===== config.mk =====
export PLATFORM = asap7
export DESIGN_NAME = pch_aux_pwr_seq
export DESIGN_NICKNAME = d
export VERILOG_FILES = /design/src/rtl/pch_aux_pwr_seq_pkg.sv /design/src/rtl/seq_ms_timer.sv /design/src/rtl/pch_aux_pwr_seq.sv
export SDC_FILE = /design/constraint.sdc
export NUM_CORES = 1
export LEC_CHECK = 0
export BUFFER_PORTS_ARGS = -buffer_cell BUFx2_ASAP7_75t_R
export CAP_MARGIN = 25
export CORE_ASPECT_RATIO = 1.4
export CORE_UTILIZATION = 50
export CORNER = BC
export CTS_CLUSTER_DIAMETER = 20
export DETAILED_ROUTE_END_ITERATION = 7
export GPL_ROUTABILITY_DRIVEN = 0
export PLACE_DENSITY = 0.74
export SYNTH_ARGS = -nofsm -noshare
export SYNTH_HDL_FRONTEND = slang
export SYNTH_SLANG_ARGS = --single-unit

===== constraint.sdc =====
# times in ps, capacitances in fF
create_clock -name iClk_2M -period 245 [get_ports iClk_2M]
set_input_delay 49 -clock iClk_2M [delete_from_list [all_inputs] [get_ports iClk_2M]]
set_output_delay 49 -clock iClk_2M [all_outputs]
set_load 2 [all_outputs]

===== src/rtl/pch_aux_pwr_seq_pkg.sv =====
// Shared types for the PCH/BMC aux power sequencer: state and fault-code encodings,
// ms counter width and the "delay reached" helper used by the FSM.
package pch_aux_pwr_seq_pkg;

    localparam int MS_CNT_W = 8;

    typedef enum logic [3:0] {
        ST_OFF       = 4'd0,
        ST_P1V8      = 4'd1,
        ST_PVNN      = 4'd2,
        ST_P1V05     = 4'd3,
        ST_RSM_DLY   = 4'd4,
        ST_BMC_DLY   = 4'd5,
        ST_S5        = 4'd6,
        ST_PWROK_DLY = 4'd7,
        ST_S0        = 4'd8,
        ST_FAULT     = 4'd9
    } seq_state_t;

    typedef enum logic [1:0] {
        FC_NONE  = 2'd0,
        FC_P1V8  = 2'd1,
        FC_PVNN  = 2'd2,
        FC_P1V05 = 2'd3
    } fault_code_t;

    // True on the strobe that brings the count to the limit, so a delay of N ms
    // elapses after N strobes: between N-1 and N ms, never less.
    function automatic logic ms_reached(input logic [MS_CNT_W-1:0] count,
                                        input logic                tick,
                                        input logic [MS_CNT_W-1:0] limit);
        return tick && (({1'b0, count} + {{MS_CNT_W{1'b0}}, 1'b1}) == {1'b0, limit});
    endfunction

endpackage


===== src/rtl/seq_ms_timer.sv =====
// Millisecond counter for the aux sequencer: clears on state entry, counts 1 ms
// strobes and saturates at its maximum value.
module seq_ms_timer
    import pch_aux_pwr_seq_pkg::*;
(
    input  logic                clk,
    input  logic                rst,
    input  logic                clr,
    input  logic                tick,
    output logic [MS_CNT_W-1:0] count
);

    always_ff @(posedge clk) begin
        if (rst || clr) begin
            count <= '0;
        end else if (tick && (count != {MS_CNT_W{1'b1}})) begin
            count <= count + 1'b1;
        end
    end

endmodule


===== src/rtl/pch_aux_pwr_seq.sv =====
// PCH/BMC aux power sequencer: rail enables, RSMRST#/SRST# release, PCH/SYS PWROK.
// Optional macro PCH_SEQ_FAULT_LATCH_EN: fault latches until cleared instead of auto-retrying.
module pch_aux_pwr_seq
    import pch_aux_pwr_seq_pkg::*;
#(
    parameter int TIMEOUT_MS    = 100,
    parameter int RSMRST_DLY_MS = 10,
    parameter int PWROK_DLY_MS  = 1
) (
    input  logic       iClk_2M,
    input  logic       iRst,
    input  logic       i1mSCE,
    input  logic       iEnable,
    input  logic       PWRGD_P1V8_PCH_AUX_PLD,
    input  logic       PWRGD_PVNN_PCH_AUX,
    input  logic       PWRGD_P1V05_PCH_AUX,
    input  logic       FM_SLPS3_PLD_N,
    input  logic       PWRGD_PS_PWROK_PLD_R,
    input  logic       iClrFault,
    output logic       FM_PCH_P1V8_AUX_EN,
    output logic       FM_PVNN_PCH_AUX_EN,
    output logic       FM_P1V05_PCH_AUX_EN,
    output logic       RST_RSMRST_PLD_R_N,
    output logic       RST_SRST_BMC_PLD_R_N,
    output logic       PWRGD_PCH_PWROK_R,
    output logic       PWRGD_SYS_PWROK_R,
    output logic       oFault,
    output logic [1:0] oFaultCode,
    output logic [3:0] oState
);

    localparam logic [MS_CNT_W-1:0] TIMEOUT_LIM = MS_CNT_W'(TIMEOUT_MS);
    localparam logic [MS_CNT_W-1:0] RSMRST_LIM  = MS_CNT_W'(RSMRST_DLY_MS);
    localparam logic [MS_CNT_W-1:0] PWROK_LIM   = MS_CNT_W'(PWROK_DLY_MS);

    seq_state_t          state, next_state;
    fault_code_t         fault_code, next_code, lost_code;
    logic [MS_CNT_W-1:0] ms_count;
    logic                timeout_hit, rsm_hit, pwrok_hit, s0_ok, rail_watch;
    logic                p1v8_en_d, pvnn_en_d, p1v05_en_d, rsmrst_n_d, srst_n_d;
    logic                pch_pwrok_d, sys_pwrok_d, fault_d;
    logic                p1v8_en_q, pvnn_en_q, p1v05_en_q, rsmrst_n_q, srst_n_q;
    logic                pch_pwrok_q, sys_pwrok_q, fault_q;

`ifndef PCH_SEQ_FAULT_LATCH_EN
    logic unused_clr_fault;
    assign unused_clr_fault = iClrFault;
`endif

    seq_ms_timer u_ms_timer (
        .clk   (iClk_2M),
        .rst   (iRst),
        .clr   (next_state != state),
        .tick  (i1mSCE),
        .count (ms_count)
    );

    assign timeout_hit = ms_reached(ms_count, i1mSCE, TIMEOUT_LIM);
    assign rsm_hit     = ms_reached(ms_count, i1mSCE, RSMRST_LIM);
    assign pwrok_hit   = ms_reached(ms_count, i1mSCE, PWROK_LIM);
    assign s0_ok       = FM_SLPS3_PLD_N && PWRGD_PS_PWROK_PLD_R;
    assign rail_watch  = state inside {ST_RSM_DLY, ST_BMC_DLY, ST_S5, ST_PWROK_DLY, ST_S0};
    assign lost_code   = !PWRGD_P1V8_PCH_AUX_PLD ? FC_P1V8  :
                         !PWRGD_PVNN_PCH_AUX     ? FC_PVNN  :
                         !PWRGD_P1V05_PCH_AUX    ? FC_P1V05 : FC_NONE;

    always_ff @(posedge iClk_2M) begin
        if (iRst) begin
            state       <= ST_OFF;
            fault_code  <= FC_NONE;
            p1v8_en_q   <= 1'b0;
            pvnn_en_q   <= 1'b0;
            p1v05_en_q  <= 1'b0;
            rsmrst_n_q  <= 1'b0;
            srst_n_q    <= 1'b0;
            pch_pwrok_q <= 1'b0;
            sys_pwrok_q <= 1'b0;
            fault_q     <= 1'b0;
        end else begin
            state       <= next_state;
            fault_code  <= next_code;
            p1v8_en_q   <= p1v8_en_d;
            pvnn_en_q   <= pvnn_en_d;
            p1v05_en_q  <= p1v05_en_d;
            rsmrst_n_q  <= rsmrst_n_d;
            srst_n_q    <= srst_n_d;
            pch_pwrok_q <= pch_pwrok_d;
            sys_pwrok_q <= sys_pwrok_d;
            fault_q     <= fault_d;
        end
    end

    // Fault handling outranks everything; iEnable low aborts any live state;
    // a timeout is checked only in the ramp states, rail loss only once all rails are up.
    always_comb begin
        next_state = state;
        next_code  = fault_code;
        if (state == ST_FAULT) begin
`ifdef PCH_SEQ_FAULT_LATCH_EN
            if (iClrFault && !iEnable) begin
                next_state = ST_OFF;
                next_code  = FC_NONE;
            end
`else
            if (timeout_hit) begin
                next_state = ST_OFF;
            end
`endif
        end else if (!iEnable) begin
            next_state = ST_OFF;
        end else if (rail_watch && (lost_code != FC_NONE)) begin
            next_state = ST_FAULT;
            next_code  = lost_code;
        end else begin
            case (state)
                ST_OFF: next_state = ST_P1V8;
                ST_P1V8: begin
                    if (PWRGD_P1V8_PCH_AUX_PLD) begin
                        next_state = ST_PVNN;
                    end else if (timeout_hit) begin
                        next_state = ST_FAULT;
                        next_code  = FC_P1V8;
                    end
                end
                ST_PVNN: begin
                    if (PWRGD_PVNN_PCH_AUX) begin
                        next_state = ST_P1V05;
                    end else if (timeout_hit) begin
                        next_state = ST_FAULT;
                        next_code  = FC_PVNN;
                    end
                end
                ST_P1V05: begin
                    if (PWRGD_P1V05_PCH_AUX) begin
                        next_state = ST_RSM_DLY;
                    end else if (timeout_hit) begin
                        next_state = ST_FAULT;
                        next_code  = FC_P1V05;
                    end
                end
                ST_RSM_DLY: if (rsm_hit) next_state = ST_BMC_DLY;
                ST_BMC_DLY: if (rsm_hit) next_state = ST_S5;
                ST_S5:      if (s0_ok) next_state = ST_PWROK_DLY;
                ST_PWROK_DLY: begin
                    if (!s0_ok) begin
                        next_state = ST_S5;
                    end else if (pwrok_hit) begin
                        next_state = ST_S0;
                    end
                end
                ST_S0:   if (!s0_ok) next_state = ST_S5;
                default: next_state = ST_OFF;
            endcase
        end
    end

    // Outputs decode the state being entered so they change on the entry edge;
    // SYS_PWROK trails PCH_PWROK by one cycle but drops with it.
    always_comb begin
        p1v8_en_d   = next_state inside {ST_P1V8, ST_PVNN, ST_P1V05, ST_RSM_DLY,
                                         ST_BMC_DLY, ST_S5, ST_PWROK_DLY, ST_S0};
        pvnn_en_d   = next_state inside {ST_PVNN, ST_P1V05, ST_RSM_DLY,
                                         ST_BMC_DLY, ST_S5, ST_PWROK_DLY, ST_S0};
        p1v05_en_d  = next_state inside {ST_P1V05, ST_RSM_DLY,
                                         ST_BMC_DLY, ST_S5, ST_PWROK_DLY, ST_S0};
        rsmrst_n_d  = next_state inside {ST_BMC_DLY, ST_S5, ST_PWROK_DLY, ST_S0};
        srst_n_d    = next_state inside {ST_S5, ST_PWROK_DLY, ST_S0};
        pch_pwrok_d = (next_state == ST_S0);
        sys_pwrok_d = (next_state == ST_S0) && pch_pwrok_q;
        fault_d     = (next_state == ST_FAULT);
    end

    assign FM_PCH_P1V8_AUX_EN   = p1v8_en_q;
    assign FM_PVNN_PCH_AUX_EN   = pvnn_en_q;
    assign FM_P1V05_PCH_AUX_EN  = p1v05_en_q;
    assign RST_RSMRST_PLD_R_N   = rsmrst_n_q;
    assign RST_SRST_BMC_PLD_R_N = srst_n_q;
    assign PWRGD_PCH_PWROK_R    = pch_pwrok_q;
    assign PWRGD_SYS_PWROK_R    = sys_pwrok_q;
    assign oFault               = fault_q;
    assign oFaultCode           = fault_code;
    assign oState               = state;

endmodule


; After elaboration in Yosys (flattened, before gate mapping)
; Index checks and enable logic that the tools add are counted.
[totals]
register_bits = 22
in_bits = 10
out_inout_bits = 14
[op_classes]
eq_ne = 29
bitwise = 1
n_mux = 26
reduce_logical = 18
n_addsub = 2
[op_table]
columns = op, n
row1 = 4-bit two-way mux, 14
row2 = 4-bit case mux with 9 select lines, 1
row3 = 4-bit by 3-bit equality test with 1-bit output (second input constant), 8
row4 = 2-bit two-way mux, 10
row5 = 3-bit inequality test (second input constant), 6
row6 = 4-bit by 2-bit equality test with 1-bit output (second input constant), 4
row7 = 4-bit equality test (second input constant), 4
row8 = 8-bit by 1-bit adder with 9-bit output (second input constant), 1
row9 = 9-bit by 1-bit equality test with 1-bit output (second input constant), 1
row10 = 9-bit by 4-bit equality test with 1-bit output (second input constant), 1
row11 = 9-bit by 7-bit equality test with 1-bit output (second input constant), 1
row12 = 9-bit AND reduction, 1
row13 = 8-bit by 1-bit adder with 8-bit output (second input constant), 1
row14 = 4-bit by 1-bit equality test with 1-bit output (second input constant), 2
row15 = 8-bit inequality test (second input constant), 1
row16 = 4-bit nonzero test, 2
row17 = 8-bit nonzero test, 1
row18 = 1-bit logical AND, 7
row19 = 7-bit nonzero test, 1
row20 = 2-bit case mux with 3 select lines, 1
row21 = 6-bit nonzero test, 1
row22 = 5-bit nonzero test, 1
row23 = 4-bit logical NOT, 1
row24 = 4-bit inequality test, 1
row25 = 4 further kinds, 4

; Logic depth before layout (Yosys ltp)
; Gate-level depths: netlist of run 1.
[depth]
depth_word = 11
depth_mapped = 8
mapped_depth_nobuf = 7

; Cells and area by module
; Synthesis of run 1 repeated with hierarchy kept, for this count alone.
[hier_totals]
hier_cells = 186
area_unflattened_um2 = 21.608
[by_module_without_submodules]
columns = module, cells_each, seq_area_each_um2, instances, area_each_um2
row1 = pch_aux_pwr_seq, 143, 4.082, 1, 16.125
row2 = seq_ms_timer, 43, 2.333, 1, 5.482

; Least setup slack after synthesis of run 1
; No wires, ideal clock.
[synth_path]
path_kind = register to register
start = register u_ms_timer.count[2]
end = register u_ms_timer.count[0]
path_buffers = 0
slack_ps = -5.3
required_ps = 230.2
synth_period_minus_slack_ps = 250.3
path_stages_with_launch = 8
arrival_time_ps = 235.6
path_cell_list = DFFHQNx1 AND4x2 AND4x1 AND4x1 AOI211x1 OAI22x1 OA21x2 AND5x1
[synth_via]
elab_chain_cells = 11
word_cells_on_any_way = 24
[synth_lines]
columns = item, line
row1 = from (decl), seq_ms_timer.sv:10  ; output logic [MS_CNT_W-1:0] count
row2 = from (signal assigned), seq_ms_timer.sv:17  ; count <= count + 1'b1;
row3 = 8-bit by 1-bit adder with 9-bit output, pch_aux_pwr_seq_pkg.sv:32  ; return tick && (({1'b0, count} + {{MS_CNT_W{1'b0}}, 1'b1}) == {1'b0, limit});
row4 = 9-bit by 1-bit equality test with 1-bit output / 9-bit by 7-bit equality test with 1-bit output (equally long branches), pch_aux_pwr_seq_pkg.sv:32
row5 = 1-bit logical AND, pch_aux_pwr_seq_pkg.sv:32
row6 = "4-bit two-way mux, on equally long branches (2 in series)", -
row7 = 4-bit case mux with 9 select lines, pch_aux_pwr_seq.sv:115  ; case (state)
row8 = 4-bit two-way mux, pch_aux_pwr_seq.sv:111  ; end else if (rail_watch && (lost_code != FC_NONE)) begin
row9 = 4-bit two-way mux, pch_aux_pwr_seq.sv:109  ; end else if (!iEnable) begin
row10 = 4-bit two-way mux, pch_aux_pwr_seq.sv:98  ; if (state == ST_FAULT) begin
row11 = 4-bit inequality test, pch_aux_pwr_seq.sv:53  ; .clr (next_state != state),
row12 = 1-bit logical OR, seq_ms_timer.sv:14  ; if (rst || clr) begin
; Several ways; a longest one is shown, not always the timed one.
; A chain may end at the register's enable or synchronous reset.

; Worst setup path in the final report of run 1
[layout_path]
start = register state[1], in the netlist oState[1]
end = register u_ms_timer.count[7]
[layout_via]
elab_chain_cells = 8
word_cells_on_any_way = 29
[layout_lines]
columns = item, line
row1 = from (decl), pch_aux_pwr_seq.sv:36  ; seq_state_t state, next_state;
row2 = from (signal assigned), pch_aux_pwr_seq.sv:80  ; state <= next_state;
row3 = 4-bit two-way mux (tied with other cells), pch_aux_pwr_seq.sv:147  ; end else if (pwrok_hit) begin
row4 = 4-bit two-way mux (tied with other cells), pch_aux_pwr_seq.sv:145  ; if (!s0_ok) begin
row5 = 4-bit case mux with 9 select lines / 1-bit logical AND (equally long branches), "pch_aux_pwr_seq.sv:115, pch_aux_pwr_seq.sv:111"
row6 = 4-bit two-way mux, pch_aux_pwr_seq.sv:111
row7 = 4-bit two-way mux, pch_aux_pwr_seq.sv:109
row8 = 4-bit two-way mux, pch_aux_pwr_seq.sv:98
row9 = 4-bit inequality test *, pch_aux_pwr_seq.sv:53
row10 = 1-bit logical OR *, seq_ms_timer.sv:14
; Every way passes the cells marked *; elsewhere a longest branch is shown, timed or not.

==> results of run 1 <==
==> layout make-up <==
cell class              count  area [sq um]  share of cell area
multi-input cells         150          16.6               0.507
flip-flops and latches     22          6.44               0.197
repair buffers             73          6.42               0.197
well taps                  60          1.75              0.0536
inverters                  26          1.18              0.0362
clock buffers               3         0.219             0.00670
clock inverters             1        0.0729             0.00223
==> cell usage in the layout, fill, tap and decap left out, types with 3 or more instances in the layout <==
master	Yosys	final
NAND2x1	14	14
BUFx3	0	45
NOR2x1	11	11
AND4x2	5	6
AND3x1	12	12
OR4x1	4	4
OAI21x1	3	3
AND5x1	4	4
OA21x2	9	9
AO21x1	9	9
XNOR2x2	3	3
AOI211x1	4	4
AO31x2	4	4
BUFx2	4	25
OA211x2	7	7
NOR3x1	3	3
AND2x2	12	12
DFFHQNx1	22	20
INVx1	24	24
BUFx6f	3	6
OR2x2	3	3
OR3x1	9	9
AOI21x1	6	6
AND4x1	10	9
==> flip-flops by register name (all words and copies together), names as in the netlist <==
signal,cells
u_ms_timer.count,8
oState,4
oFaultCode,2
FM_P1V05_PCH_AUX_EN,1
FM_PCH_P1V8_AUX_EN,1
FM_PVNN_PCH_AUX_EN,1
PWRGD_PCH_PWROK_R,1
PWRGD_SYS_PWROK_R,1
RST_RSMRST_PLD_R_N,1
RST_SRST_BMC_PLD_R_N,1
oFault,1
==> power breakdown <==
part           leakage [nW]  internal, mW  switching, mW
clock network         0.179        0.0191         0.0432
logic                  20.7        0.0312         0.0313
registers              3.71         0.137        0.00113
total                  24.6         0.188         0.0757
==> how the worst max path moves through the flow <==
stage                         from                   to  slack (ps)
2_1_floorplan  u_ms_timer.count[2]  u_ms_timer.count[5]          -3
3_3_place_gp                i1mSCE  u_ms_timer.count[0]         -16
3_5_place_dp                i1mSCE  u_ms_timer.count[7]         -17
4_1_cts        u_ms_timer.count[4]  u_ms_timer.count[7]         0.4
5_1_grt        u_ms_timer.count[4]  u_ms_timer.count[7]          -3
6_report                 oState[1]  u_ms_timer.count[7]           1
==> logic make-up after synthesis <==
group / after synthesis / share of synthesized area
and+or+nand+nor: 95 / 0.367
AOI/OAI and AO/OA: 51 / 0.259
buffers and inverters: 35 / 0.0959
xor gates and xnor gates: 4 / 0.0253
DFF: 22 / 0.253
==> critical path, stage by stage, from the launching register on <==
cell	delay, ps
DFFHQNx1	42
BUFx6f	18
BUFx3	23
OA21x2	16
NOR2x1	7
AND4x1	28
AOI211x1	18
OAI22x1	19
OA21x2	26
AND5x1	30
==> per-layer routing <==
metal	global-route usage	share of wire	vias to the layer above
M7	0	0	-
M1	-	-	885
M4	0.0180	0.043	16
M5	0.0208	0.021	0
M2	0.128	0.34	1098
M6	0	0	0
M3	0.197	0.59	77
==> repair_timing <==
action | CTS | global route
setup endpoints to repair | 4 | 6
setup buffers | 2 | 11
resized for setup | 1 | 0
pin swaps | 0 | 5
cloned | 0 | 0
==> key figures, run 1 <==
Status
  – Status: finished, final reports clean

Floorplanning
  – I/O Pins: 24
  – Num rows: 30
  – Initial core utilization: 0.523
  – Die width: 8.02 um
  – DIE AREA: 83.7 sq um
  – Core area: 48.6 sq um
  – Die height: about 10 um

Timing
  – Total negative setup slack: 0 ps
  – Max-slew headroom: 0.821
  – Final Max Slew Viols: 0
  – Hold_ws: roughly 26 ps
  – Worst Tran Pin Value: roughly 57 ps
  – F_max: ~4 GHz
  – RSZ-0062 raised after global routing: yes
  – Fin worst setup slack: 1.44 ps
  – Setup violations, final: 0
  – Crit share post-route: 0.994
  – Clock skew: roughly 3.7 ps
  – Fin. Hold Viols: 0
  – Minimum clock period: approximately 240 ps

Finish
  – Ant. Diodes: 0
  – Fill cells: 279
  – Final Cell Area: 32.6 sq um
  – Post-Layout Cell Count: approximately 340
  – Final Util: 0.672
  – Layout area overhead: 28.5%
  – Final #Nets: 286
  – Share of layout cells above drive strength 1: 0.484

Placed design
  – Port buffer count: 22
  – Cell Area, Placed: between 30 and 40 sq um
  – Post-DP HPWL: 426 um
  – Cells after DPL: 318
  – Post-Place Setup Slack: -17.4 ps

Routing
  – Vias: 2,076
  – Vias per cell: 6.20
  – Post-DRT Antenna Nets: 0
  – M4 wire length: 22 um
  – Avg WL per Cell: around 1.5 um
  – TritonRoute pass-1 iters: 4
  – Drt total wl: 517 um
  – Post-route DRC: 0
  – DR WL M3: ~310 um
  – Initial DRC count: 18
  – Routed M2 length: 176 um

Critical path
  – Critical R2R Capture: u_ms_timer.count[7]
  – Critical setup path kind: reg2reg
  – Worst reg2reg startpoint: oState[1]
  – Worst R2R Setup Slack: 1 ps
  – Worst-path maximum fanout: 12
  – Setup crit end kind: register
  – CP Launch Type: register
  – Worst reg-to-reg path cell count: 9
  – Critical path required time: 271 ps
  – Critical Path AT: 270 ps

CTS
  – Clk sinks: 22
  – Cts hold-fix bufs: 0
  – H-Tree Depth: 1
  – Clk root buf: BUFx2
  – CTS clk-pin slew, worst paths: approximately 29 ps
  – Number of CTS-inserted buffers: 3
  – TritonCTS clock tree: built
  – CTS max path bufs: 2
  – Skew-Pair Late Insertion Delay: about 36 ps

Logic synthesis
  – Synth Register Bits: 22
  – Top cells by count, synth: INVx1, DFFHQNx1, NAND2x1, AND2x2, AND3x1
  – Post-synthesis cell count: 207
  – Syn. warnings: 1
  – Post-Syn Area per Cell: 0.123 sq um
  – Area contributors post-synth: DFFHQNx1, NAND2x1, AND2x2, AND3x1, INVx1
  – Share of the synthesized area in the top cell type: 0.253
  – Sequential area share after synthesis: 0.253
  – Post-synthesis async set-or-reset flop share: 0
  – Syn Nets: 217
  – Cell taking the most area after synthesis: DFFHQNx1
  – Leading register cell type out of synthesis: DFFHQNx1
  – Post-Syn Area: approximately 25 sq um
  – Netlist cell types: 40
  – Count leader, synth: INVx1

Global routing
  – GRT Residual Overflow: 0
  – Largest net degree at the start of global routing: 18
  – First-pass GRT wire length: 841 um
  – Number of global-route vias before repair: 1,966
  – GRT Util Overall: 0.0768

Hold path
  – Hold Crit Class: in2reg
  – Hold Path Origin: iRst
  – Hold Path End: oFaultCode[0]
  – WHS Path Cells: 2

Power and ir drop
  – Max VDD drop: 2130 uV
  – Total power: between 200 and 300 uW
  – Pwr per Cell Area: 8060 mW/mm^2
  – P_leak: between 20 and 25 nW

Job
  – Max cap viols: 0
Power figures use the tool's default switching activity.
==> inputs of run 2 (changes only) <==
ABC_AREA = 1   (was default)
PLACE_DENSITY = 0.75   (was 0.74)
==> run 2 against run 1 <==
Net effect:
- the run now ends with setup timing unresolved
- area after synthesis shrank 0.11%
- cell count grew 3.0%
- clock skew shrank 0.63 ps
- largest cell class unchanged
- highest routed layer unchanged
==> key figures, run 2 <==
Global routing
  – GRT Util Overall: 0.0701
  – Number of global-route vias before repair: roughly 1,900
  – Largest net degree at the start of global routing: 14
  – First-pass GRT wire length: 774 um
  – GRT Residual Overflow: 0

Routing
  – Top sig layer: M5
  – Vias: 1,929
  – TritonRoute pass-1 iters: 2
  – M4 wire length: 21 um
  – Vias per cell: 5.59
  – DR WL M3: 258 um
  – Avg WL per Cell: 1.30 um
  – Drt total wl: between 400 and 500 um
  – Post-DRT Antenna Nets: 0
  – Post-route DRC: 0
  – Initial DRC count: 18
  – Routed M2 length: 154 um

Timing
  – Fin worst setup slack: -9.01 ps
  – F_max: 3.94 GHz
  – Hold_ws: 24.2 ps
  – Clock skew: 3.06 ps
  – Setup violations, final: 17
  – Minimum clock period: 254 ps
  – Fin. Hold Viols: 0
  – Crit share post-route: 1.04
  – Final Max Slew Viols: 0
  – Max-slew headroom: 0.854
  – RSZ-0062 raised after global routing: yes
  – Worst Tran Pin Value: 46.7 ps

Logic synthesis
  – Syn. warnings: 1
  – Post-Syn Area: about 25 sq um
  – Cell taking the most area after synthesis: DFFHQNx1
  – Top cells by count, synth: INVx1, DFFHQNx1, NAND2x1, AND2x2
  – Share of the synthesized area in the top cell type: 0.253
  – Netlist cell types: 30
  – Count leader, synth: INVx1
  – Syn Nets: ~230
  – Post-synthesis cell count: 218
  – Area contributors post-synth: DFFHQNx1, NAND2x1, INVx1, OAI21x1, NAND2x2
  – Post-Syn Area per Cell: roughly 0.12 sq um
  – Post-synthesis async set-or-reset flop share: 0
  – Synth Register Bits: 22
  – Sequential area share after synthesis: 0.253
  – Leading register cell type out of synthesis: DFFHQNx1

Power and ir drop
  – P_leak: about 25 nW
  – Max VDD drop: 2410 uV
  – Total power: around 270 uW
  – Pwr per Cell Area: 8120 mW/mm^2

Critical path
  – Slowest CP cell: DFFHQNx1
  – Crit path max-delay family: simple AND/OR/NAND/NOR gates
  – Most used cell, CP: NAND2x2
  – Setup crit end kind: register
  – Critical Path AT: slightly below 300 ps
  – CP Launch Type: register
  – CP Buf/Inv Count: 1
  – Max incr delay on CP: 49 ps
  – Worst-path maximum fanout: 8
  – Critical setup path kind: reg2reg
  – Critical path required time: 279 ps
  – CP cell instances: NOR2x2 > AND2x4 > NAND2x2 > NAND2x2 > NAND2x2 > NOR2x2 > AOI21x1 > OAI21x1 > INVx4 > NAND2x2 > NAND2x2 > NOR2x2 > NAND2x2 > NOR3x1

Placed design
  – Post-DP HPWL: 385 um
  – Post-Place Setup Slack: -13.4 ps
  – Port buffer count: 22

CTS
  – TritonCTS clock tree: built
  – Clk root buf: BUFx2
  – Cts hold-fix bufs: 0
  – Skew-Pair Late Insertion Delay: 37 ps
  – H-Tree Depth: 1
  – Number of CTS-inserted buffers: 3
  – Clk sinks: 22
  – CTS max path bufs: 2
  – CTS clk-pin slew, worst paths: 30 ps

Finish
  – Final #Nets: 296
  – Commonest non-fill, non-tap cells in the layout: BUFx3, INVx1, BUFx2
  – Layout area overhead: 31.5%
  – Ant. Diodes: 0
  – Max FFs per register: 8
  – Largest register by flop count: u_ms_timer.count
  – Share of layout cells above drive strength 1: 0.460
  – Fill cells: 273
  – Commonest non-fill, non-tap cell in the layout: BUFx3
  – Final Util: 0.687

Floorplanning
  – I/O Pins: 24
  – DIE AREA: 83.6 sq um
  – Die width: approximately 8.0 um
  – Die height: ~10 um
  – Num rows: 30
  – Core area: 48.6 sq um
  – Initial core utilization: 0.523

Status
  – Status: finished with violations
  – Failing checks: setup timing

Job
  – Max cap viols: 0

Hold path
  – Hold Crit Class: in2reg
## run 2: cell types whose count changed after synthesis, moves of 5 or more
| cell | before | now |
|---|---|---|
| OAI21x1 | 3 | 14 |
| OA21x2 | 9 | 4 |
| NAND2x2 | 0 | 11 |
| NOR3x1 | 3 | 9 |
| AND4x1 | 10 | 3 |
| AOI21x1 | 6 | 12 |
| AND4x2 | 5 | 0 |
| NAND2x1 | 14 | 20 |
| INVx1 | 24 | 39 |
| OR3x1 | 9 | 2 |
## run 2: cells by family (layout without fill, tap and decap cells)
logic type             count (synthesis)  after routing  synth area share
buffers and inverters                 46            113            0.0868
AO/OA/AOI/OAI                         45             45             0.194
flip-flops                            22             22             0.253
AND/OR/NAND/NOR                       99             99             0.428
XOR/XNOR                               6              6            0.0385
## run 2: power breakdown
part	switching (mW)	internal [mW]
sequential	0.00208	0.138
clock	0.0460	0.0192
combinational	0.0361	0.0292
total	0.0842	0.187
## run 2: final cells by class
type / count / area, sq um / area share
Clock buffer: 3 / 0.219 / 0.00656
Sequential cell: 22 / 6.44 / 0.193
Clock inverter: 1 / 0.0729 / 0.00219
Inverter: 43 / 2.03 / 0.0608
Timing Repair Buffer: 66 / 5.69 / 0.170
Tap cell: 60 / 1.75 / 0.0524
Multi-Input combinational cell: 150 / 17.2 / 0.514
## run 2: per-layer routing
metal,track usage,vias up
M7,0,-
M6,0,0
M5,0.0203,0
M4,0.0175,19
M3,0.168,60
M2,0.129,1027
M1,-,823
## run 2: final timing paths
kind,from,to,slack [ps],cells after the start
hold reg to reg,PWRGD_PCH_PWROK_R,PWRGD_SYS_PWROK_R,44,2
hold / removal,iRst,FM_PVNN_PCH_AUX_EN,24,2
setup / recovery,u_ms_timer.count[3],u_ms_timer.count[2],-9,14
setup reg to reg,u_ms_timer.count[3],u_ms_timer.count[2],-9,14
## run 2: timing repair
action                     4_1_cts  5_1_grt
gates cloned                     0        0
setup buffers                    8        1
gates resized for setup          8        2
pin swaps                       32        8
setup endpoints to repair       16       17
## run 2: stage by stage
step | cell area, sq um | TNS [ps] | std cells
6_report | 33.4 | -96.5 | 345
5_1_grt | 33.4 | -261 | 345
4_1_cts | 33.2 | -138 | 344
3_5_place_dp | 31.8 | -180 | 332
3_3_place_gp | 31.8 | -148 | 332
2_1_floorplan | 25.4 | -101 | 218
==> inputs of run 3 (changes only) <==
HOLD_SLACK_MARGIN = 8.0   (was default)
MAX_ROUTING_LAYER = M5   (was default)
PLACE_DENSITY = 0.72   (was 0.75)
clock period = 310 ps   (was 245 ps; I/O delays follow)
==> run 3 against run 2 <==
Net effect:
- the flow now finishes without violations
- fmax decreased by 9.0%
- core utilization decreased by 9.4 points
- combinational power shrank 38%
- critical path type unchanged
- largest cell class unchanged
- largest power group unchanged
- highest routed layer unchanged
==> key figures, run 3 (synthesis results as in run 2) <==
Critical path
  – Worst setup path start: u_ms_timer.count[1]
  – Worst reg-to-reg path cell count: 11
  – Critical Path AT: 306 ps
  – Critical setup path kind: reg2reg
  – Critical path required time: about 340 ps
  – Critical R2R Capture: FM_PCH_P1V8_AUX_EN
  – Worst reg2reg startpoint: u_ms_timer.count[1]
  – Max incr delay on CP: 58 ps
  – Setup crit end kind: register
  – Worst-path maximum fanout: 6
  – Worst R2R Setup Slack: between 30 and 40 ps
  – Slowest CP cell: DFFHQNx1
  – CP Launch Type: register
  – CP cell instances: NOR2x2 > NAND2x2 > OAI21x1 > NAND3x1 > NOR2x1 > OAI22x1 > NAND2x1 > OAI21x1 > NAND2x2 > OR3x1 > NAND2x1
  – Critical Path End: FM_PCH_P1V8_AUX_EN

Timing
  – Total negative setup slack: 0 ps
  – Clock skew: between 4 and 5 ps
  – Setup violations, final: 0
  – Worst Tran Pin Value: 56.3 ps
  – Max-slew headroom: 0.824
  – Minimum clock period: 279 ps
  – Final Max Slew Viols: 0
  – F_max: ~3.6 GHz
  – Crit share post-route: 0.901
  – Fin. Hold Viols: 0
  – RSZ-0062 raised after global routing: no

Finish
  – Commonest non-fill, non-tap cell in the layout: INVx1
  – Final #Nets: 252
  – Commonest non-fill, non-tap cells in the layout: INVx1, BUFx2, DFFHQNx1
  – Final Util: 0.593
  – Layout area overhead: 13.4%
  – Share of layout cells above drive strength 1: 0.324
  – Ant. Diodes: 0
  – Max FFs per register: 8
  – Largest register by flop count: u_ms_timer.count

Routing
  – DR WL M3: 222 um
  – TritonRoute pass-1 iters: 2
  – Drt total wl: ~400 um
  – Post-DRT Antenna Nets: 0
  – Vias per cell: 5.75
  – Post-route DRC: 0
  – Avg WL per Cell: around 1.3 um
  – Vias: 1,732
  – Routed M2 length: 147 um
  – Initial DRC count: 10
  – M4 wire length: 18 um

Floorplanning
  – DIE AREA: 83.6 sq um
  – Initial core utilization: 0.523
  – Die width: about 8 um
  – Die height: around 10 um
  – Core area: 48.6 sq um
  – Num rows: 30
  – I/O Pins: 24

Hold path
  – Hold Crit Class: in2reg

Job
  – Max cap viols: 0

Status
  – Status: finished, final reports clean

Power and ir drop
  – P_leak: roughly 19 nW
  – Pwr per Cell Area: 7040 mW/mm^2
  – Max VDD drop: approximately 2300 uV
  – Total power: 203 uW

CTS
  – CTS clk-pin slew, worst paths: between 30 and 40 ps
  – CTS max path bufs: 2
  – Postcts setup bufs: 0
  – Number of CTS-inserted buffers: 3
  – Cts hold-fix bufs: 0
  – CTS resizes: 0
  – Clk sinks: 22
  – Clk root buf: BUFx2
  – H-Tree Depth: 1
  – Skew-Pair Late Insertion Delay: between 30 and 40 ps
  – TritonCTS clock tree: built

Global routing
  – Largest net degree at the start of global routing: 14
  – GRT Util Overall: 0.0821
  – First-pass GRT wire length: 688 um
  – GRT Residual Overflow: 0
  – Number of global-route vias before repair: 1,634

Placed design
  – Port buffer count: 22
  – Post-DP HPWL: 342 um
-- run 3: worst min path at each step --
stage	start	to	slack (ps)	depth (start not counted)
after floorplan	PWRGD_PCH_PWROK_R	PWRGD_SYS_PWROK_R	48	2
after global placement	PWRGD_PCH_PWROK_R	PWRGD_SYS_PWROK_R	42	2
after detailed placement	PWRGD_PCH_PWROK_R	PWRGD_SYS_PWROK_R	43	2
after CTS	iRst	FM_P1V05_PCH_AUX_EN	38	2
after global routing	iRst	oFaultCode[0]	37	2
final	iRst	FM_P1V05_PCH_AUX_EN	38	2
-- run 3: power by group --
part / leakage, nW / total, mW / switching [mW] / internal, mW
registers: 3.62 / 0.112 / 0.00319 / 0.109
logic: 14.7 / 0.0406 / 0.0247 / 0.0159
clock network: 0.179 / 0.0497 / 0.0346 / 0.0151
-- run 3: layout make-up --
| cell class | instances | area (sq um) |
|---|---|---|
| repair buffers | 22 | 1.60 |
| well taps | 60 | 1.75 |
| fillers | 286 | 19.8 |
| flip-flops and latches | 22 | 6.42 |
| inverters | 43 | 1.97 |
| multi-input cells | 150 | 16.8 |
| clock buffers | 3 | 0.219 |
| clock inverters | 1 | 0.0729 |
-- run 3: metal layers --
layer  up-vias  share of wire  track usage
M4          19          0.045       0.0170
M5           0          0.037       0.0177
M1         736              -            -
M6           0              0            -
M2         912           0.36        0.124
M3          65           0.55        0.143
M7           -              0            -
-- run 3: critical path: cells and delay by family (launching register included) --
family | cells | cell delay (ps)
and+or+nand+nor | 8 | 153
DFF | 1 | 58
AOI/OAI and AO/OA | 3 | 55
-- run 3: through the flow --
step	setup WS (ps)	std cells	cell area, sq um	hold WS, ps
after floorplan	47.6	218	25.4	48.3
after global placement	30.3	297	28.5	42.3
after detailed placement	30.0	297	28.5	42.7
after CTS	32.1	301	28.8	37.7
after global routing	22.0	301	28.8	37.4
final	30.7	301	28.8	38.2
